==> src/rtl/accum_pkg.sv <==
// Shared definitions for the unsigned burst accumulator: FSM state encoding
// and the default operand/sum and beat-counter widths.
package accum_pkg;

    localparam int ACC_WIDTH = 32;
    localparam int ACC_CNT_W = 8;

    typedef enum logic [1:0] {
        IDLE = 2'd0,
        ACC  = 2'd1,
        HOLD = 2'd2
    } state_e;

endpackage

==> src/rtl/add32_ripple.sv <==
// Combinational ripple-carry adder built from per-bit full-adder equations.
module add32_ripple #(
    parameter int WIDTH = 32
) (
    input  logic [WIDTH-1:0] a,
    input  logic [WIDTH-1:0] b,
    input  logic             cin,
    output logic [WIDTH-1:0] sum,
    output logic             cout
);

    logic [WIDTH:0] c;

    assign c[0] = cin;

    for (genvar i = 0; i < WIDTH; i++) begin : g_fa
        assign sum[i]   = a[i] ^ b[i] ^ c[i];
        assign c[i+1]   = (a[i] & b[i]) | (c[i] & (a[i] ^ b[i]));
    end

    assign cout = c[WIDTH];

endmodule

==> src/rtl/accum_32_unsigned.sv <==
// Unsigned burst accumulator: sums a valid/ready burst, presents the result until taken.
// Define ACCUM_SAT_EN to clamp the sum to all-ones on overflow instead of wrapping.
module accum_32_unsigned
    import accum_pkg::*;
#(
    parameter int WIDTH = ACC_WIDTH,
    parameter int CNT_W = ACC_CNT_W
) (
    input  logic             clk,
    input  logic             rst_n,
    input  logic             in_valid,
    output logic             in_ready,
    input  logic [WIDTH-1:0] in_data,
    input  logic             in_last,
    output logic             out_valid,
    input  logic             out_ready,
    output logic [WIDTH-1:0] out_sum,
    output logic             out_carry,
    output logic [CNT_W-1:0] out_count
);

    state_e           state_q, state_d;
    logic [WIDTH-1:0] acc_q, acc_d;
    logic             carry_q, carry_d;
    logic [CNT_W-1:0] count_q, count_d;

    logic [WIDTH-1:0] add_sum;
    logic             add_cout;
    logic             accept;

    add32_ripple #(.WIDTH(WIDTH)) u_add (
        .a    (acc_q),
        .b    (in_data),
        .cin  (1'b0),
        .sum  (add_sum),
        .cout (add_cout)
    );

    // Ready is masked by reset so nothing is offered while the block is held in reset.
    assign in_ready  = rst_n & (state_q != HOLD);
    assign out_valid = (state_q == HOLD);
    assign accept    = in_valid & in_ready;

    assign out_sum   = acc_q;
    assign out_carry = carry_q;
    assign out_count = count_q;

    always_comb begin
        state_d = state_q;
        acc_d   = acc_q;
        carry_d = carry_q;
        count_d = count_q;
        case (state_q)
            IDLE: begin
                if (accept) begin
                    acc_d   = in_data;
                    carry_d = 1'b0;
                    count_d = CNT_W'(1);
                    state_d = in_last ? HOLD : ACC;
                end
            end
            ACC: begin
                if (accept) begin
                    carry_d = carry_q | add_cout;
`ifdef ACCUM_SAT_EN
                    acc_d   = (carry_q | add_cout) ? '1 : add_sum;
`else
                    acc_d   = add_sum;
`endif
                    count_d = (&count_q) ? count_q : count_q + CNT_W'(1);
                    state_d = in_last ? HOLD : ACC;
                end
            end
            HOLD: begin
                if (out_ready) begin
                    state_d = IDLE;
                end
            end
            default: begin
                state_d = IDLE;
            end
        endcase
    end

    always_ff @(posedge clk or negedge rst_n) begin
        if (!rst_n) begin
            state_q <= IDLE;
            acc_q   <= '0;
            carry_q <= 1'b0;
            count_q <= '0;
        end else begin
            state_q <= state_d;
            acc_q   <= acc_d;
            carry_q <= carry_d;
            count_q <= count_d;
        end
    end

endmodule
==> config.mk <==
export PLATFORM = ihp-sg13g2
export DESIGN_NAME = accum_32_unsigned
export DESIGN_NICKNAME = d
export VERILOG_FILES = /design/src/rtl/accum_pkg.sv /design/src/rtl/add32_ripple.sv /design/src/rtl/accum_32_unsigned.sv
export SDC_FILE = /design/constraint.sdc
export NUM_CORES = 1
export LEC_CHECK = 0
export BUFFER_PORTS_ARGS = -buffer_cell sg13g2_buf_2
export CAP_MARGIN = 5
export CORE_MARGIN = 22
export CORE_UTILIZATION = 50
export DETAILED_ROUTE_END_ITERATION = 8
export GPL_ROUTABILITY_DRIVEN = 1
export GPL_TIMING_DRIVEN = 0
export PLACE_DENSITY = 0.72
export SYNTH_ARGS = -nofsm -noshare
export SYNTH_HDL_FRONTEND = slang
export SYNTH_SLANG_ARGS = --single-unit
==> constraint.sdc <==
create_clock -name clk -period 3.1 [get_ports clk]
set_input_delay 0.62 -clock clk [delete_from_list [all_inputs] [get_ports clk]]
set_output_delay 0.62 -clock clk [all_outputs]
set_load 0.05 [all_outputs]
==> ihp-sg13g2_excerpts/config.mk <==
# Excerpt of ihp-sg13g2/config.mk
# The design's config.mk overrides what is set with ?=.
export DONT_USE_CELLS += \
sg13g2_lgcp_1 \
sg13g2_sighold \
sg13g2_slgcp_1 \
sg13g2_dfrbp_2
export IO_PLACER_V ?= Metal2
export IO_PLACER_H ?= Metal3
export CORE_MARGIN ?= 17.5
export PLACE_DENSITY ?= 0.65
export MIN_ROUTING_LAYER    ?= Metal2
export MAX_ROUTING_LAYER    ?= Metal5
==> ihp-sg13g2_excerpts/tech.lef <==
# Excerpt of ihp-sg13g2/lef/sg13g2_tech.lef
LAYER Metal2
  TYPE ROUTING ;
  DIRECTION VERTICAL ;
  PITCH 0.48 ;
  WIDTH 0.20 ;
END Metal2
LAYER Metal3
  TYPE ROUTING ;
  DIRECTION HORIZONTAL ;
  PITCH 0.42 ;
  WIDTH 0.20 ;
END Metal3
LAYER Metal4
  TYPE ROUTING ;
  DIRECTION VERTICAL ;
  PITCH 0.48 ;
  WIDTH 0.20 ;
END Metal4
LAYER Metal5
  TYPE ROUTING ;
  DIRECTION HORIZONTAL ;
  PITCH 0.42 ;
  WIDTH 0.20 ;
END Metal5
# Excerpt of ihp-sg13g2/lef/sg13g2_stdcell.lef
SITE CoreSite
  CLASS CORE ;
  SIZE 0.48 BY 3.78 ;
END CoreSite
==> ihp-sg13g2_excerpts/setRC.tcl <==
# Excerpt of ihp-sg13g2/setRC.tcl
# Resistance in kohm and capacitance in pF, per um of wire. Final timing uses extracted values instead.
set_layer_rc -layer Metal2 -resistance 2.53519E-03 -capacitance 1.69121E-04
set_layer_rc -layer Metal3 -resistance 1.54329E-03 -capacitance 1.82832E-04
set_layer_rc -layer Metal4 -resistance 6.31424E-04 -capacitance 1.66454E-04
set_layer_rc -layer Metal5 -resistance 6.84051E-04 -capacitance 8.57431E-05
set_wire_rc -signal -resistance 2.07259E-03 -capacitance 1.73072E-04
set_wire_rc -clock -resistance 2.48603E-03 -capacitance 1.44812E-04
==> ihp-sg13g2_excerpts/cells.lib <==
/* Excerpt of the cell library that the flow read, with its values unchanged. It holds, for a
   selection of cell families, the type with the most instances after synthesis of run 1. Some cells
   of the worst setup path after layout of run 1 are included. Some of that path's arcs have their
   delay table, with only the index points near the path's slews and loads. Of an arc's conditions,
   only those that set its delay on the path are kept. Everything else is left out. */
/* ihp-sg13g2/lib/sg13g2_stdcell_typ_1p20V_25C.lib */
library (sg13g2_stdcell_typ_1p20V_25C) {
  delay_model : table_lookup;
  capacitive_load_unit (1,pf);
  leakage_power_unit : "1pW";
  time_unit : "1ns";
  voltage_unit : "1V";
  nom_temperature : 25;
  nom_voltage : 1.2;
  operating_conditions (sg13g2_stdcell_typ_1p20V_25C) {
    process : 1;
    temperature : 25;
    voltage : 1.2;
  }
  lu_table_template (TIMING_DELAY_7x7ds1) {
    variable_1 : input_net_transition;
    variable_2 : total_output_net_capacitance;
  }
  cell (sg13g2_a21oi_1) {
    area : 9.072;
    cell_leakage_power : 114.477;
    pin (Y) {
      direction : "output";
      function : "!((A1*A2)+B1)";
      max_capacitance : 0.3;
    }
    pin (A1) {
      direction : "input";
      capacitance : 0.00301392;
      rise_capacitance : 0.00298592;
      fall_capacitance : 0.00304192;
    }
    pin (A2) {
      direction : "input";
      capacitance : 0.00304949;
      rise_capacitance : 0.00309582;
      fall_capacitance : 0.00300316;
    }
    pin (B1) {
      direction : "input";
      capacitance : 0.00287829;
      rise_capacitance : 0.0029488;
      fall_capacitance : 0.00280779;
    }
  }
  cell (sg13g2_a22oi_1) {
    area : 10.8486;
    pin (Y) {
      direction : "output";
      function : "!((A1*A2)+(B1*B2))";
      max_capacitance : 0.3;
      timing () {
        related_pin : "B2";
        timing_sense : negative_unate;
        timing_type : combinational;
        when : "(A1 * !A2)";
        cell_rise (TIMING_DELAY_7x7ds1) {
          index_1 ("0.0186, 0.0966");
          index_2 ("0.001, 0.0234, 0.039");
          values ( \
            "0.0488768, 0.181292, 0.271338", \
            "0.0767183, 0.216653, 0.307048" \
          );
        }
      }
    }
    pin (A1) {
      direction : "input";
      capacitance : 0.00310361;
      rise_capacitance : 0.00308057;
      fall_capacitance : 0.00312665;
    }
    pin (A2) {
      direction : "input";
      capacitance : 0.00309569;
      rise_capacitance : 0.00314706;
      fall_capacitance : 0.00304433;
    }
    pin (B1) {
      direction : "input";
      capacitance : 0.00303787;
      rise_capacitance : 0.00317505;
      fall_capacitance : 0.0029007;
    }
    pin (B2) {
      direction : "input";
      capacitance : 0.00301539;
      rise_capacitance : 0.00307879;
      fall_capacitance : 0.002952;
    }
  }
  cell (sg13g2_and4_1) {
    area : 14.5152;
    pin (X) {
      direction : "output";
      function : "(A*B*C*D)";
      max_capacitance : 0.3;
      timing () {
        related_pin : "D";
        timing_sense : positive_unate;
        timing_type : combinational;
        cell_rise (TIMING_DELAY_7x7ds1) {
          index_1 ("0.0186, 0.0966, 0.174");
          index_2 ("0.001, 0.0234");
          values ( \
            "0.139669, 0.222515", \
            "0.167619, 0.250848", \
            "0.188147, 0.272422" \
          );
        }
      }
    }
    pin (A) {
      direction : "input";
      capacitance : 0.00236977;
      rise_capacitance : 0.0023564;
      fall_capacitance : 0.00238314;
    }
    pin (B) {
      direction : "input";
      capacitance : 0.00249579;
      rise_capacitance : 0.00253026;
      fall_capacitance : 0.00246131;
    }
    pin (C) {
      direction : "input";
      capacitance : 0.00249119;
      rise_capacitance : 0.00253497;
      fall_capacitance : 0.00244741;
    }
    pin (D) {
      direction : "input";
      capacitance : 0.00249915;
      rise_capacitance : 0.00255237;
      fall_capacitance : 0.00244592;
    }
  }
  cell (sg13g2_buf_1) {
    area : 7.2576;
    pin (X) {
      direction : "output";
      function : "A";
      max_capacitance : 0.3;
      timing () {
        related_pin : "A";
        timing_sense : positive_unate;
        timing_type : combinational;
        cell_rise (TIMING_DELAY_7x7ds1) {
          index_1 ("0.0186, 0.0966");
          index_2 ("0.001, 0.0234");
          values ( \
            "0.0497009, 0.115315", \
            "0.0829743, 0.149228" \
          );
        }
      }
    }
    pin (A) {
      direction : "input";
      capacitance : 0.00226339;
      rise_capacitance : 0.00229273;
      fall_capacitance : 0.00223405;
    }
  }
  cell (sg13g2_mux2_2) {
    area : 19.9584;
    pin (X) {
      direction : "output";
      function : "(!S*A0)+(S*A1)";
      max_capacitance : 0.6;
      timing () {
        related_pin : "S";
        timing_sense : negative_unate;
        timing_type : combinational;
        when : "(A0 * !A1)";
        cell_fall (TIMING_DELAY_7x7ds1) {
          index_1 ("0.0186, 0.0966, 0.174, 0.3294");
          index_2 ("0.001, 0.0468, 0.078");
          values ( \
            "0.15996, 0.238554, 0.27659", \
            "0.193317, 0.272163, 0.310003", \
            "0.214624, 0.293276, 0.331283", \
            "0.245266, 0.323874, 0.36169" \
          );
        }
      }
    }
    pin (A0) {
      direction : "input";
      capacitance : 0.00277208;
      rise_capacitance : 0.00281155;
      fall_capacitance : 0.0027326;
    }
    pin (A1) {
      direction : "input";
      capacitance : 0.00287527;
      rise_capacitance : 0.00291488;
      fall_capacitance : 0.00283566;
    }
    pin (S) {
      direction : "input";
      capacitance : 0.00504218;
      rise_capacitance : 0.0050886;
      fall_capacitance : 0.00499575;
    }
  }
  cell (sg13g2_nand2_1) {
    area : 7.2576;
    cell_leakage_power : 81.2456;
    pin (Y) {
      direction : "output";
      function : "!(A*B)";
      max_capacitance : 0.3;
    }
    pin (A) {
      direction : "input";
      capacitance : 0.00288593;
      rise_capacitance : 0.00292764;
      fall_capacitance : 0.00284422;
    }
    pin (B) {
      direction : "input";
      capacitance : 0.00297812;
      rise_capacitance : 0.00309603;
      fall_capacitance : 0.0028602;
    }
  }
  cell (sg13g2_nor4_2) {
    area : 21.7728;
    pin (Y) {
      direction : "output";
      function : "!(A+B+C+D)";
      max_capacitance : 0.6;
      timing () {
        related_pin : "B";
        timing_sense : negative_unate;
        timing_type : combinational;
        cell_fall (TIMING_DELAY_7x7ds1) {
          index_1 ("0.0186, 0.0966, 0.174");
          index_2 ("0.001, 0.0468, 0.078");
          values ( \
            "0.028477, 0.0832335, 0.11843", \
            "0.0602531, 0.130685, 0.167733", \
            "0.0791979, 0.167678, 0.210402" \
          );
        }
      }
    }
    pin (A) {
      direction : "input";
      capacitance : 0.00575888;
      rise_capacitance : 0.00569235;
      fall_capacitance : 0.0058254;
    }
    pin (B) {
      direction : "input";
      capacitance : 0.00571716;
      rise_capacitance : 0.00569981;
      fall_capacitance : 0.0057345;
    }
    pin (C) {
      direction : "input";
      capacitance : 0.00567206;
      rise_capacitance : 0.00570015;
      fall_capacitance : 0.00564397;
    }
    pin (D) {
      direction : "input";
      capacitance : 0.00553397;
      rise_capacitance : 0.00571868;
      fall_capacitance : 0.00534926;
    }
  }
  cell (sg13g2_o21ai_1) {
    area : 9.072;
    cell_leakage_power : 126.64;
    pin (Y) {
      direction : "output";
      function : "!((A1+A2)*B1)";
      max_capacitance : 0.3;
    }
    pin (A1) {
      direction : "input";
      capacitance : 0.00337155;
      rise_capacitance : 0.00346418;
      fall_capacitance : 0.00327892;
    }
    pin (A2) {
      direction : "input";
      capacitance : 0.0033406;
      rise_capacitance : 0.00352754;
      fall_capacitance : 0.00315366;
    }
    pin (B1) {
      direction : "input";
      capacitance : 0.00320963;
      rise_capacitance : 0.00329962;
      fall_capacitance : 0.00311964;
    }
  }
  cell (sg13g2_or3_2) {
    area : 14.5152;
    pin (X) {
      direction : "output";
      function : "(A+B+C)";
      max_capacitance : 0.6;
      timing () {
        related_pin : "B";
        timing_sense : positive_unate;
        timing_type : combinational;
        cell_rise (TIMING_DELAY_7x7ds1) {
          index_1 ("0.0186, 0.0966");
          index_2 ("0.001, 0.0468, 0.078");
          values ( \
            "0.0716314, 0.144239, 0.187948", \
            "0.114122, 0.187619, 0.231351" \
          );
        }
      }
    }
    pin (A) {
      direction : "input";
      capacitance : 0.00258569;
      rise_capacitance : 0.00259398;
      fall_capacitance : 0.00257739;
    }
    pin (B) {
      direction : "input";
      capacitance : 0.00252154;
      rise_capacitance : 0.00255633;
      fall_capacitance : 0.00248675;
    }
    pin (C) {
      direction : "input";
      capacitance : 0.00239671;
      rise_capacitance : 0.002495;
      fall_capacitance : 0.00229842;
    }
  }
}
Word level (Yosys, flattened, before mapping):

Cells that the tools add are included.

* multiplexer cells: 14
* $add $sub $neg: 1
* reduce and logical (&&, ||, !) cells: 7
* equality and inequality tests: 8
* bitwise logic cells: 160

Operator list (number)
* $and A1 B1 Y1: 65
* $mux W32: 2
* $pmux W32 S2: 1
* $xor A1 B1 Y1: 63
* $or A1 B1 Y1: 32
* $mux W8: 3
* $pmux W8 S2: 1
* $add A8 B1 Y8 const B: 1
* $ne A2 B2 Y1 const B: 4
* $reduce_and A8 Y1: 1
* $mux W2: 3
* $ne A2 B1 Y1 const B: 2
* $pmux W2 S2: 1
* $reduce_and A4 Y1: 1
* $reduce_and A3 Y1: 1
* $eq A2 B1 Y1 const B: 1
* $eq A2 B2 Y1 const B: 1
* $logic_not A2 Y1: 1
* $mux W1: 2
* $pmux W1 S2: 1
* $reduce_and A2 Y1: 1
* $reduce_bool A2 Y1: 1
* $reduce_or A2 Y1: 1

* logic and storage cells: 194
* output and inout port bits: 43
* bits in registers: 43

Longest topological paths before layout:

Gate-level depths: netlist of run 1.

* depth after elaboration: 66
* mapped depth: 18

Hierarchy:

Synthesis of run 1 repeated with hierarchy kept, for this count alone.

* cells, all modules: 545
* area, all modules: 7005.1 um^2

Modules (own cells, without submodules)
* accum_32_unsigned: area an instance 3957.2 um^2, sequential area each 2106.5 um^2, cells each 249, instances 1
* add32_ripple: area an instance 3047.9 um^2, sequential area each 0.0 um^2, cells each 296, instances 1

Worst setup path before layout of run 1:

Ideal clock, no wire load.

* kind: input-to-reg
* start point: in in_data[3]
* end point: reg acc_q[30], in the netlist out_sum[30]
* arrival: 2665 ps
* setup slack: 308 ps
* data required time: 2973 ps
* buffers on the path: 2
* stages: 16
* setup time: 127 ps
* path through: buf_8 a21o_1 a221oi_1 or3_2 and4_1 nor4_2 o21ai_1 a221oi_1 or4_1 buf_4 a221oi_1 o21ai_1 a21o_1 a22oi_1 mux2_2 a22oi_1

* cells in the longest elaborated chain, start to end: 58
* elaborated cells between the ends (all ways): 59

Ends and longest elaborated chain
* start: declaration: RTL line accum_32_unsigned.sv:13 `input logic [WIDTH-1:0] in_data,`
* $xor A1 B1 Y1: RTL line add32_ripple.sv:18 `assign c[i+1] = (a[i] & b[i]) | (c[i] & (a[i] ^ b[i]));`
* $and A1 B1 Y1: RTL line add32_ripple.sv:18
* $or A1 B1 Y1 (*): RTL line add32_ripple.sv:18
* $and A1 B1 Y1 (*): RTL line add32_ripple.sv:18
* $or A1 B1 Y1 (*): RTL line add32_ripple.sv:18
* $and A1 B1 Y1 (*): RTL line add32_ripple.sv:18
* $or A1 B1 Y1 (*): RTL line add32_ripple.sv:18
* $and A1 B1 Y1 (*): RTL line add32_ripple.sv:18
* [... 42 more ...]
* $or A1 B1 Y1 (*): RTL line add32_ripple.sv:18
* $and A1 B1 Y1 (*): RTL line add32_ripple.sv:18
* $or A1 B1 Y1 (*): RTL line add32_ripple.sv:18
* $and A1 B1 Y1 (*): RTL line add32_ripple.sv:18
* $or A1 B1 Y1 (*): RTL line add32_ripple.sv:18
* $xor A1 B1 Y1 (*): RTL line add32_ripple.sv:17 `assign sum[i] = a[i] ^ b[i] ^ c[i];`
* $mux W32 (*): RTL line accum_32_unsigned.sv:63 `if (accept) begin`
* $pmux W32 S2 (*): RTL line accum_32_unsigned.sv:53 `case (state_q)`
* end signal: assignment: RTL line accum_32_unsigned.sv:88 `acc_q <= '0;`
* end signal: assignment: RTL line accum_32_unsigned.sv:93 `acc_q <= acc_d;`
* end: declaration: RTL line accum_32_unsigned.sv:23 `logic [WIDTH-1:0] acc_q, acc_d;`

Every way passes the cells marked *; elsewhere a longest branch is shown, timed or not. The select of a mux whose other input is x is not followed.
A chain may end at the register's enable or synchronous reset.

Worst setup path in the final report of run 1:

* start point: in in_data[0]
* end point: reg acc_q[30], in the netlist out_sum[30]

* cells in the longest elaborated chain, start to end: 62

Ends and longest elaborated chain (RTL line)
* $and A1 B1 Y1 (2 in a row): add32_ripple.sv:18
* $or A1 B1 Y1: add32_ripple.sv:18
* $and A1 B1 Y1: add32_ripple.sv:18
* $or A1 B1 Y1: add32_ripple.sv:18
* $and A1 B1 Y1: add32_ripple.sv:18
* $or A1 B1 Y1: add32_ripple.sv:18
* $and A1 B1 Y1: add32_ripple.sv:18
* $or A1 B1 Y1: add32_ripple.sv:18
* [... 45 more ...]
* $or A1 B1 Y1: add32_ripple.sv:18
* $and A1 B1 Y1: add32_ripple.sv:18
* $or A1 B1 Y1: add32_ripple.sv:18
* $and A1 B1 Y1: add32_ripple.sv:18
* $or A1 B1 Y1: add32_ripple.sv:18
* $xor A1 B1 Y1: add32_ripple.sv:17
* $mux W32: accum_32_unsigned.sv:63
* $pmux W32 S2: accum_32_unsigned.sv:53

Every way passes these cells. The select of a mux whose other input is x is not followed.

Use of the excerpt's cells after synthesis of run 1:

Instances and area
* o21ai_1: number 78, area of all instances 707.6 um^2
* a21oi_1: number 66, area of all instances 598.8 um^2
* nand2_1: number 64, area of all instances 464.5 um^2
* buf_1: number 30, area of all instances 217.7 um^2
* a22oi_1: number 7, area of all instances 75.9 um^2
* nor4_2: number 3, area of all instances 65.3 um^2
* mux2_2: number 3, area of all instances 59.9 um^2
* and4_1: number 2, area of all instances 29.0 um^2
* or3_2: number 1, area of all instances 14.5 um^2
* types not in the excerpt (28): number 367, area of all instances 5530.3 um^2
* all cells: number 621, area of all instances 7763.6 um^2

Cell delays on the worst setup path of the routed design of run 1:

Extracted parasitics: loads include the wires, and delays are computed at the effective capacitance, not at the whole load.

* kind: input-to-reg
* arrival at the input port: 0.6200 ns

Arcs
* buf_2: arc A->X, transitions fall->fall, input wire delay 0.0001 ns, slew at the input 0.0001 ns, load capacitance 0.0168 pF, arc delay 0.0734 ns, arrival at the output 0.6935 ns
* a21o_2: arc A1->X, transitions fall->fall, input wire delay 0.0001 ns, slew at the input 0.0370 ns, load capacitance 0.0116 pF, arc delay 0.1409 ns, arrival at the output 0.8345 ns
* a221oi_1: arc A1->Y, transitions fall->rise, input wire delay 0.0001 ns, slew at the input 0.0424 ns, load capacitance 0.0041 pF, arc delay 0.1436 ns, arrival at the output 0.9782 ns
* buf_2: arc A->X, transitions rise->rise, input wire delay 0.0000 ns, slew at the input 0.1197 ns, load capacitance 0.0174 pF, arc delay 0.1262 ns, arrival at the output 1.1044 ns
* buf_1: arc A->X, transitions rise->rise, input wire delay 0.0004 ns, slew at the input 0.0485 ns, load capacitance 0.0092 pF, arc delay 0.0866 ns, arrival at the output 1.1915 ns
* or3_2: arc B->X, transitions rise->rise, input wire delay 0.0001 ns, slew at the input 0.0468 ns, load capacitance 0.0152 pF, arc delay 0.1096 ns, arrival at the output 1.3012 ns
* and4_1: arc D->X, transitions rise->rise, input wire delay 0.0001 ns, slew at the input 0.0460 ns, load capacitance 0.0073 pF, arc delay 0.1728 ns, arrival at the output 1.4740 ns
* nor4_2: arc B->Y, transitions rise->fall, input wire delay 0.0001 ns, slew at the input 0.0573 ns, load capacitance 0.0048 pF, arc delay 0.0494 ns, arrival at the output 1.5234 ns
* o21ai_1: arc B1->Y, transitions fall->rise, input wire delay 0.0000 ns, slew at the input 0.0412 ns, load capacitance 0.0044 pF, arc delay 0.0459 ns, arrival at the output 1.5693 ns
* buf_2: arc A->X, transitions rise->rise, input wire delay 0.0000 ns, slew at the input 0.0853 ns, load capacitance 0.0282 pF, arc delay 0.1299 ns, arrival at the output 1.6992 ns
* a221oi_1: arc A1->Y, transitions rise->fall, input wire delay 0.0008 ns, slew at the input 0.0681 ns, load capacitance 0.0055 pF, arc delay 0.0951 ns, arrival at the output 1.7951 ns
* or4_1: arc C->X, transitions fall->fall, input wire delay 0.0000 ns, slew at the input 0.1034 ns, load capacitance 0.0069 pF, arc delay 0.2169 ns, arrival at the output 2.0121 ns
* buf_4: arc A->X, transitions fall->fall, input wire delay 0.0001 ns, slew at the input 0.0529 ns, load capacitance 0.0235 pF, arc delay 0.0945 ns, arrival at the output 2.1066 ns
* a221oi_1: arc B1->Y, transitions fall->rise, input wire delay 0.0004 ns, slew at the input 0.0326 ns, load capacitance 0.0076 pF, arc delay 0.1591 ns, arrival at the output 2.2662 ns
* o21ai_1: arc A2->Y, transitions rise->fall, input wire delay 0.0000 ns, slew at the input 0.1636 ns, load capacitance 0.0220 pF, arc delay 0.1859 ns, arrival at the output 2.4521 ns
* a21o_1: arc A1->X, transitions fall->fall, input wire delay 0.0003 ns, slew at the input 0.1525 ns, load capacitance 0.0074 pF, arc delay 0.1550 ns, arrival at the output 2.6075 ns
* a22oi_1: arc B1->Y, transitions fall->rise, input wire delay 0.0000 ns, slew at the input 0.0398 ns, load capacitance 0.0146 pF, arc delay 0.1467 ns, arrival at the output 2.7542 ns
* mux2_2: arc S->X, transitions rise->fall, input wire delay 0.0002 ns, slew at the input 0.1561 ns, load capacitance 0.0036 pF, arc delay 0.2141 ns, arrival at the output 2.9685 ns
* a22oi_1: arc B2->Y, transitions fall->rise, input wire delay 0.0000 ns, slew at the input 0.0381 ns, load capacitance 0.0043 pF, arc delay 0.0759 ns, arrival at the output 3.0444 ns

* arrival: 3.0444 ns
* data required time: 3.2128 ns
* setup slack: 0.1684 ns

==> results.py, run 1 <==
metrics = {
    "detailed_routing": {
        "drt-metal2-wl_um": 10010,
        "drt_iter0_markers": 297,
        "metal4_length_um": 1435,
        "via_count": 4954,
        "routed-wl-metal3_um": 8479,
        "number_of_design_rule_violations_left_after_detail_routing": 0,
        "vias_per_cell": 6.677,
        "drt_wl_total_um": 19940,
        "antenna_left": 0,
        "drtPass1Iterations": 5,
        "drt-wirelength-per-cell_um": 26.88,
    },
    "place": {
        "place_congestion": 0.5179,
        "port_buffers": 72,
        "placed_cells_incl_taps": 724,
        "post-dp-hpwl_um": 15740,
    },
    "clock_network": {
        "cts.reportedPaths.clkPinSlew_ns": 0.05,
        "cts_num_sinks": 43,
        "cts_resized": 0,
        "clock-root-buffer": "buf_4",
        "maximum_buffer_depth_of_the_clock_tree": 2,
        "tritoncts_clock_tree": "done",
        "clock_latency_ns": 0.24,
        "htree_num_levels": 3,
        "cts_made_buffers": 9,
    },
    "setup_path": {
        "endpoint_kind": "flop",
        "crit_path_start_kind": "primary input",
        "crit_chain": "buf_2 > a21o_2 > a221oi_1 > buf_2 > buf_1 > or3_2 > and4_1 > nor4_2 > o21ai_1 > buf_2 > a221oi_1 > or4_1 > buf_4 > a221oi_1 > o21ai_1 > a21o_1 > a22oi_1 > mux2_2 > a22oi_1",
        "critical_path.max_stage_delay_ns": 0.22,
        "timing.setup.critical_path_class": "primary input to flop",
        "worst_path_max_delay_cell": "or4_1",
        "cp_max_fanout": 5,
        "crit_buf_inv": 5,
        "critical-path-top-delay-family": "compound AO/OA/AOI/OAI gates",
        "data_arrival_time_of_the_worst_path_ns": 3.04,
        "crit_required_ns": 3.21,
    },
    "logic_synthesis": {
        "synth_top_area_cell": "dfrbpq_1",
        "synthesis.nets": 658,
        "ys_seq_elements": 43,
        "synth.top_cells.by_area": "dfrbpq_1 (27%), o21ai_1 (9.1%), a21oi_1 (7.7%), mux2_1 (6.1%), nand2_1 (6.0%)",
        "post-synth-top-area-fraction_pct": 27.13,
        "synth_warnings": 1,
        "postSynth.topFlopCell": "dfrbpq_1",
        "netlist_area_pre_place_sq_um": 7764,
        "synth_seq_area_share_pct": 27.13,
        "commonest_cells_post_synth": "o21ai_1 (78), a21oi_1 (66), nand2_1 (64), nor2_1 (55), dfrbpq_1 (43)",
        "synth_most_common_cell": "o21ai_1",
        "syn_area_per_cell_sq_um": 12.50,
        "post_synth_num_cell_types": 37,
        "synth_cells": 621,
    },
    "timing": {
        "maxClockFrequency_mhz": 341.1,
        "timing.final.setup_violations": 0,
        "layout_worst_path_cycle_share_pct": 94.57,
        "timing_max_transition_violations_final": 0,
        "tightestPinTransition_ns": 0.3824,
        "final.setup_skew_ns": 0.006467,
        "layout_min_cycle_time_ns": 2.932,
        "max_fanout_violation_count": 0,
        "final_hold_viol_count": 0,
        "max_slew_margin_vs_limit_pct": 84.75,
        "grt_setup_unrepaired": "false",
        "timing.hold.ws_ns": 0.3129,
    },
    "layout": {
        "layout-drive-gt1-share_pct": 15.63,
        "num-nets-final": 776,
        "fillers": 870,
        "area_delta_synth_final_pct": 13.76,
        "antenna-diode-count": 0,
        "final_cell_count_no_fill": 742,
    },
    "outcome": {
        "status": "finished clean",
    },
    "hold_path": {
        "min-delay-path-class": "flop to flop",
    },
    "die": {
        "core_area_sq_um": 15040,
        "die_y_um": 168.6,
        "die_ar_sq_um": 28430,
        "placementRows": 32,
        "floorplan.initialDensity_pct": 51.63,
        "die_wd_um": 168.6,
        "taps": 0,
        "design.portCount": 80,
    },
    "pwr": {
        "max-vdd-ir-drop_mv": 5.190,
        "power_per_cell_area_nw_per_um2": 343.3,
        "leakage_uw": 0.4290,
    },
    "global_route": {
        "globalRouteOverflowTotal": 0,
        "global_route_wire_length_before_repair_um": 30720,
        "grt_pass1_vias": 4655,
        "grt_util_all_layers_pct": 9.411,
        "grt_antenna_before_repair": 0,
        "grt_max_degree": 9,
    },
    "job": {
        "max_cap_viol_count": 0,
    },
}
-- placed cells by master (no fill, tap or decap), drive strengths merged, types with 13 or more instances in the layout --
cell	synthesis	final
nor2	57	57
dfrbpq	43	43
a21oi	68	68
nand3	20	20
nand2	64	64
inv	43	48
nor3	27	27
mux2	29	29
a21o	16	16
or2	13	13
a221oi	26	26
o21ai	78	78
and2	18	18
nand3b	15	15
buf	49	165
nand2b	14	14
-- flip-flops by register name, summed over array words and instances, names as in the netlist --
signal	flops
out_carry	1
out_sum	32
state_q	2
out_count	8
-- metrics by stage --
step	TNS [ns]	total power [uW]	util [%]	area (sq um)	setup WS, ns
5_1_grt	0	3213	58.74	8833	0.04102
4_1_cts	0	3018	58.52	8800	0.03595
6_report	0	3032	58.74	8833	0.1684
3_5_place_dp	-0.5469	2758	57.47	8642	-0.2257
2_1_floorplan	0	2353	-	7764	0.3078
3_3_place_gp	-0.3545	2686	55.97	8417	-0.1637
-- timing repair --
action	in CTS	in global routing
hold buffers	0	0
hold endpoints to repair	0	0
endpoints found under the setup margin	0	3
setup buffers	0	4
-- path summary, 6_finish.rpt --
check	startpoint	end	slack [ns]	cells after the start
setup reg to reg	out_sum[8]	out_sum[30]	0.34	18
min in group asynchronous	rst_n	out_sum[18]	0.87	3
hold reg to reg	out_count[6]	out_count[6]	0.31	2
hold / removal	out_count[6]	out_count[6]	0.31	2
max in group asynchronous	rst_n	out_count[0]	1.61	5
setup / recovery	in_data[0]	out_sum[30]	0.17	19
-- metal layers --
metal	vias to the layer above	global-route usage, %	share of wire (%)
Metal4	6	0.5425	7.2
Metal2	2237	24.32	50
Metal3	256	14.04	43
Metal1	2455	-	-
Metal5	-	0	0.085
-- worst reg2reg max path: stages (launching register included) --
cell and delay [ns]:
dfrbpq_1 0.18, buf_2 0.08, buf_1 0.12, a21oi_1 0.09, o21ai_1 0.10, a221oi_1 0.27
and4_1 0.22, nor4_2 0.05, o21ai_1 0.05, buf_2 0.13, a221oi_1 0.10, or4_1 0.22
buf_4 0.09, a221oi_1 0.16, o21ai_1 0.19, a21o_1 0.16, a22oi_1 0.15, mux2_2 0.21
a22oi_1 0.08
-- area by class of cell --
class                           count  area (sq um)  share of cell area [%]
Multi-Input combinational cell    486          4868                   55.12
Sequential cell                    43          2107                   23.85
Timing Repair Buffer              107         910.8                   10.31
Buffer                             49         553.4                   6.265
Inverter                           43         235.9                   2.671
Clock buffer                        9         130.6                   1.479
Clock inverter                      5         27.22                  0.3081
-- cell families after synthesis --
group                  Yosys count  synth area share [%]
AO/OA/AOI/OAI                  195                 25.68
XOR/XNOR                         3                0.5609
buffers and inverters           92                 10.17
flip-flops                      43                 27.13
multiplexers                    29                 6.848
AND/OR/NAND/NOR                259                 29.61
-- power breakdown --
part / total (uW) / internal (uW) / switching (uW)
registers: 1080 / 976 / 104
logic: 1690 / 684 / 1010
clock network: 258 / 112 / 146
No activity file was read; power rests on OpenSTA's default activity.
==> inputs of run 2 (changes only) <==
Settings changed: PLACE_DENSITY 0.72 to 0.84.
==> results.py, run 2 (synthesis gave the netlist of run 1 again) <==
metrics = {
    "timing": {
        "final.setup_skew_ns": 0.01043,
        "grt_setup_unrepaired": "false",
        "final_hold_viol_count": 0,
        "max_slew_margin_vs_limit_pct": 83.78,
        "timing_max_transition_violations_final": 0,
        "timing.setup.tns_ns": 0,
        "layout_worst_path_cycle_share_pct": 94.92,
        "layout_min_cycle_time_ns": 2.943,
        "maxClockFrequency_mhz": 339.8,
        "timing.final.setup_violations": 0,
        "tightestPinTransition_ns": 0.4066,
        "max_fanout_violation_count": 0,
    },
    "setup_path": {
        "r2r_slack_ns": 0.30,
        "cp_max_fanout": 5,
        "data_arrival_time_of_the_worst_path_ns": 3.05,
        "crit_required_ns": 3.21,
        "endpoint_kind": "flop",
        "crit_path_start_kind": "primary input",
        "timing.setup.critical_path_class": "primary input to flop",
    },
    "pwr": {
        "power_per_cell_area_nw_per_um2": 346.5,
        "max-vdd-ir-drop_mv": 4.362,
        "total_power_uw": 3061,
        "leakage_uw": 0.4302,
    },
    "die": {
        "die_ar_sq_um": 28430,
        "design.portCount": 80,
        "placementRows": 32,
        "taps": 0,
        "core_area_sq_um": 15040,
        "die_y_um": 168.6,
        "die_wd_um": 168.6,
        "floorplan.initialDensity_pct": 51.63,
    },
    "detailed_routing": {
        "routed-wl-metal3_um": 8903,
        "number_of_design_rule_violations_left_after_detail_routing": 0,
        "drt_wl_total_um": 20870,
        "drt-wirelength-per-cell_um": 28.13,
        "metal4_length_um": 1796,
        "antenna_left": 0,
        "drt-metal2-wl_um": 10070,
        "via_count": 5078,
        "drt_iter0_markers": 331,
        "drtPass1Iterations": 4,
        "vias_per_cell": 6.844,
    },
    "clock_network": {
        "cts-hold-fix-buffers": 0,
        "cts.reportedPaths.clkPinSlew_ns": 0.05,
        "maximum_buffer_depth_of_the_clock_tree": 2,
        "cts_made_buffers": 9,
        "cts_num_sinks": 43,
        "tritoncts_clock_tree": "done",
        "htree_num_levels": 3,
        "cts_resized": 0,
        "clock-root-buffer": "buf_4",
        "clock_latency_ns": 0.24,
    },
    "place": {
        "post-dp-hpwl_um": 16330,
        "place_congestion": 0.5351,
        "port_buffers": 72,
    },
    "layout": {
        "core_utilization_of_the_finished_layout_pct": 58.74,
        "area_delta_synth_final_pct": 13.76,
        "num-nets-final": 776,
        "layout-drive-gt1-share_pct": 15.63,
        "layout_common_cells": "o21ai_1 (78), buf_2 (78), a21oi_1 (66)",
        "largest_register_ffs": 32,
        "antenna-diode-count": 0,
    },
    "global_route": {
        "grt_pass1_vias": 4651,
        "grt_antenna_before_repair": 0,
        "grt_util_all_layers_pct": 9.672,
        "global_route_wire_length_before_repair_um": 31490,
        "grt_max_degree": 9,
        "globalRouteOverflowTotal": 0,
    },
    "outcome": {
        "status": "finished clean",
    },
    "hold_path": {
        "min-delay-path-class": "flop to flop",
    },
    "job": {
        "max_cap_viol_count": 0,
    },
}
## run 2: cell counts in the layout (fill, tap and decap cells not counted)
Identical to the previous run, type by type.
## run 2: final cells by class
| class | instances | area [sq um] |
|---|---|---|
| Buffer | 49 | 553.4 |
| Clock buffer | 9 | 130.6 |
| Clock inverter | 5 | 27.22 |
| Fill cell | 866 | 6205 |
| Inverter | 43 | 235.9 |
| Multi-Input combinational cell | 486 | 4868 |
| Sequential cell | 43 | 2107 |
| Timing Repair Buffer | 107 | 910.8 |
## run 2: per-layer routing
layer / GRT usage (%) / share of wire (%) / up-vias
Metal1: - / - / 2459
Metal3: 14.66 / 43 / 304
Metal2: 24.64 / 48 / 2303
Metal4: 0.6064 / 8.6 / 12
Metal5: 0 / 0.48 / -
## run 2: per-stage QoR
stage / hold WS [ns] / area (sq um) / std cells / setup WS [ns]
floorplan: 0.3756 / 7764 / 621 / 0.3078
global placement: 0.2895 / 8417 / 693 / -0.1324
detailed placement: 0.2977 / 8635 / 723 / -0.2055
CTS: 0.3118 / 8793 / 737 / 0.05401
global route: 0.3233 / 8833 / 742 / 0.01741
finish: 0.3056 / 8833 / 742 / 0.1574
## run 2: power breakdown
| group | switching (uW) | total [uW] | internal (uW) |
|---|---|---|---|
| Clock | 154 | 267 | 112 |
| Sequential | 104 | 1080 | 975 |
| Combinational | 1030 | 1710 | 686 |
## run 2: final timing paths
| path | from | depth (start not counted) | end |
|---|---|---|---|
| max | in_data[10] | 17 | out_sum[30] |
| min | out_count[6] | 2 | out_count[6] |
| max reg2reg | out_sum[8] | 18 | out_sum[30] |
| min reg2reg | out_count[6] | 2 | out_count[6] |
| max in group asynchronous | rst_n | 4 | out_count[1] |
| min in group asynchronous | rst_n | 2 | out_count[7] |
## run 2: worst max-delay path, stage by stage
cell and delay, ns:
buf_2 0.08, xnor2_1 0.18, nor4_2 0.09, a221oi_1 0.25, and4_1 0.23, nor4_2 0.06
o21ai_1 0.05, buf_2 0.13, a221oi_1 0.08, or4_1 0.22, buf_4 0.09, a221oi_1 0.17
o21ai_1 0.20, a21o_1 0.16, a22oi_1 0.15, mux2_2 0.21, a22oi_1 0.07
## run 2: what timing repair did
item	in CTS	in global routing
setup buffers	0	5
endpoints found under the setup margin	0	3
hold endpoints to repair	0	0
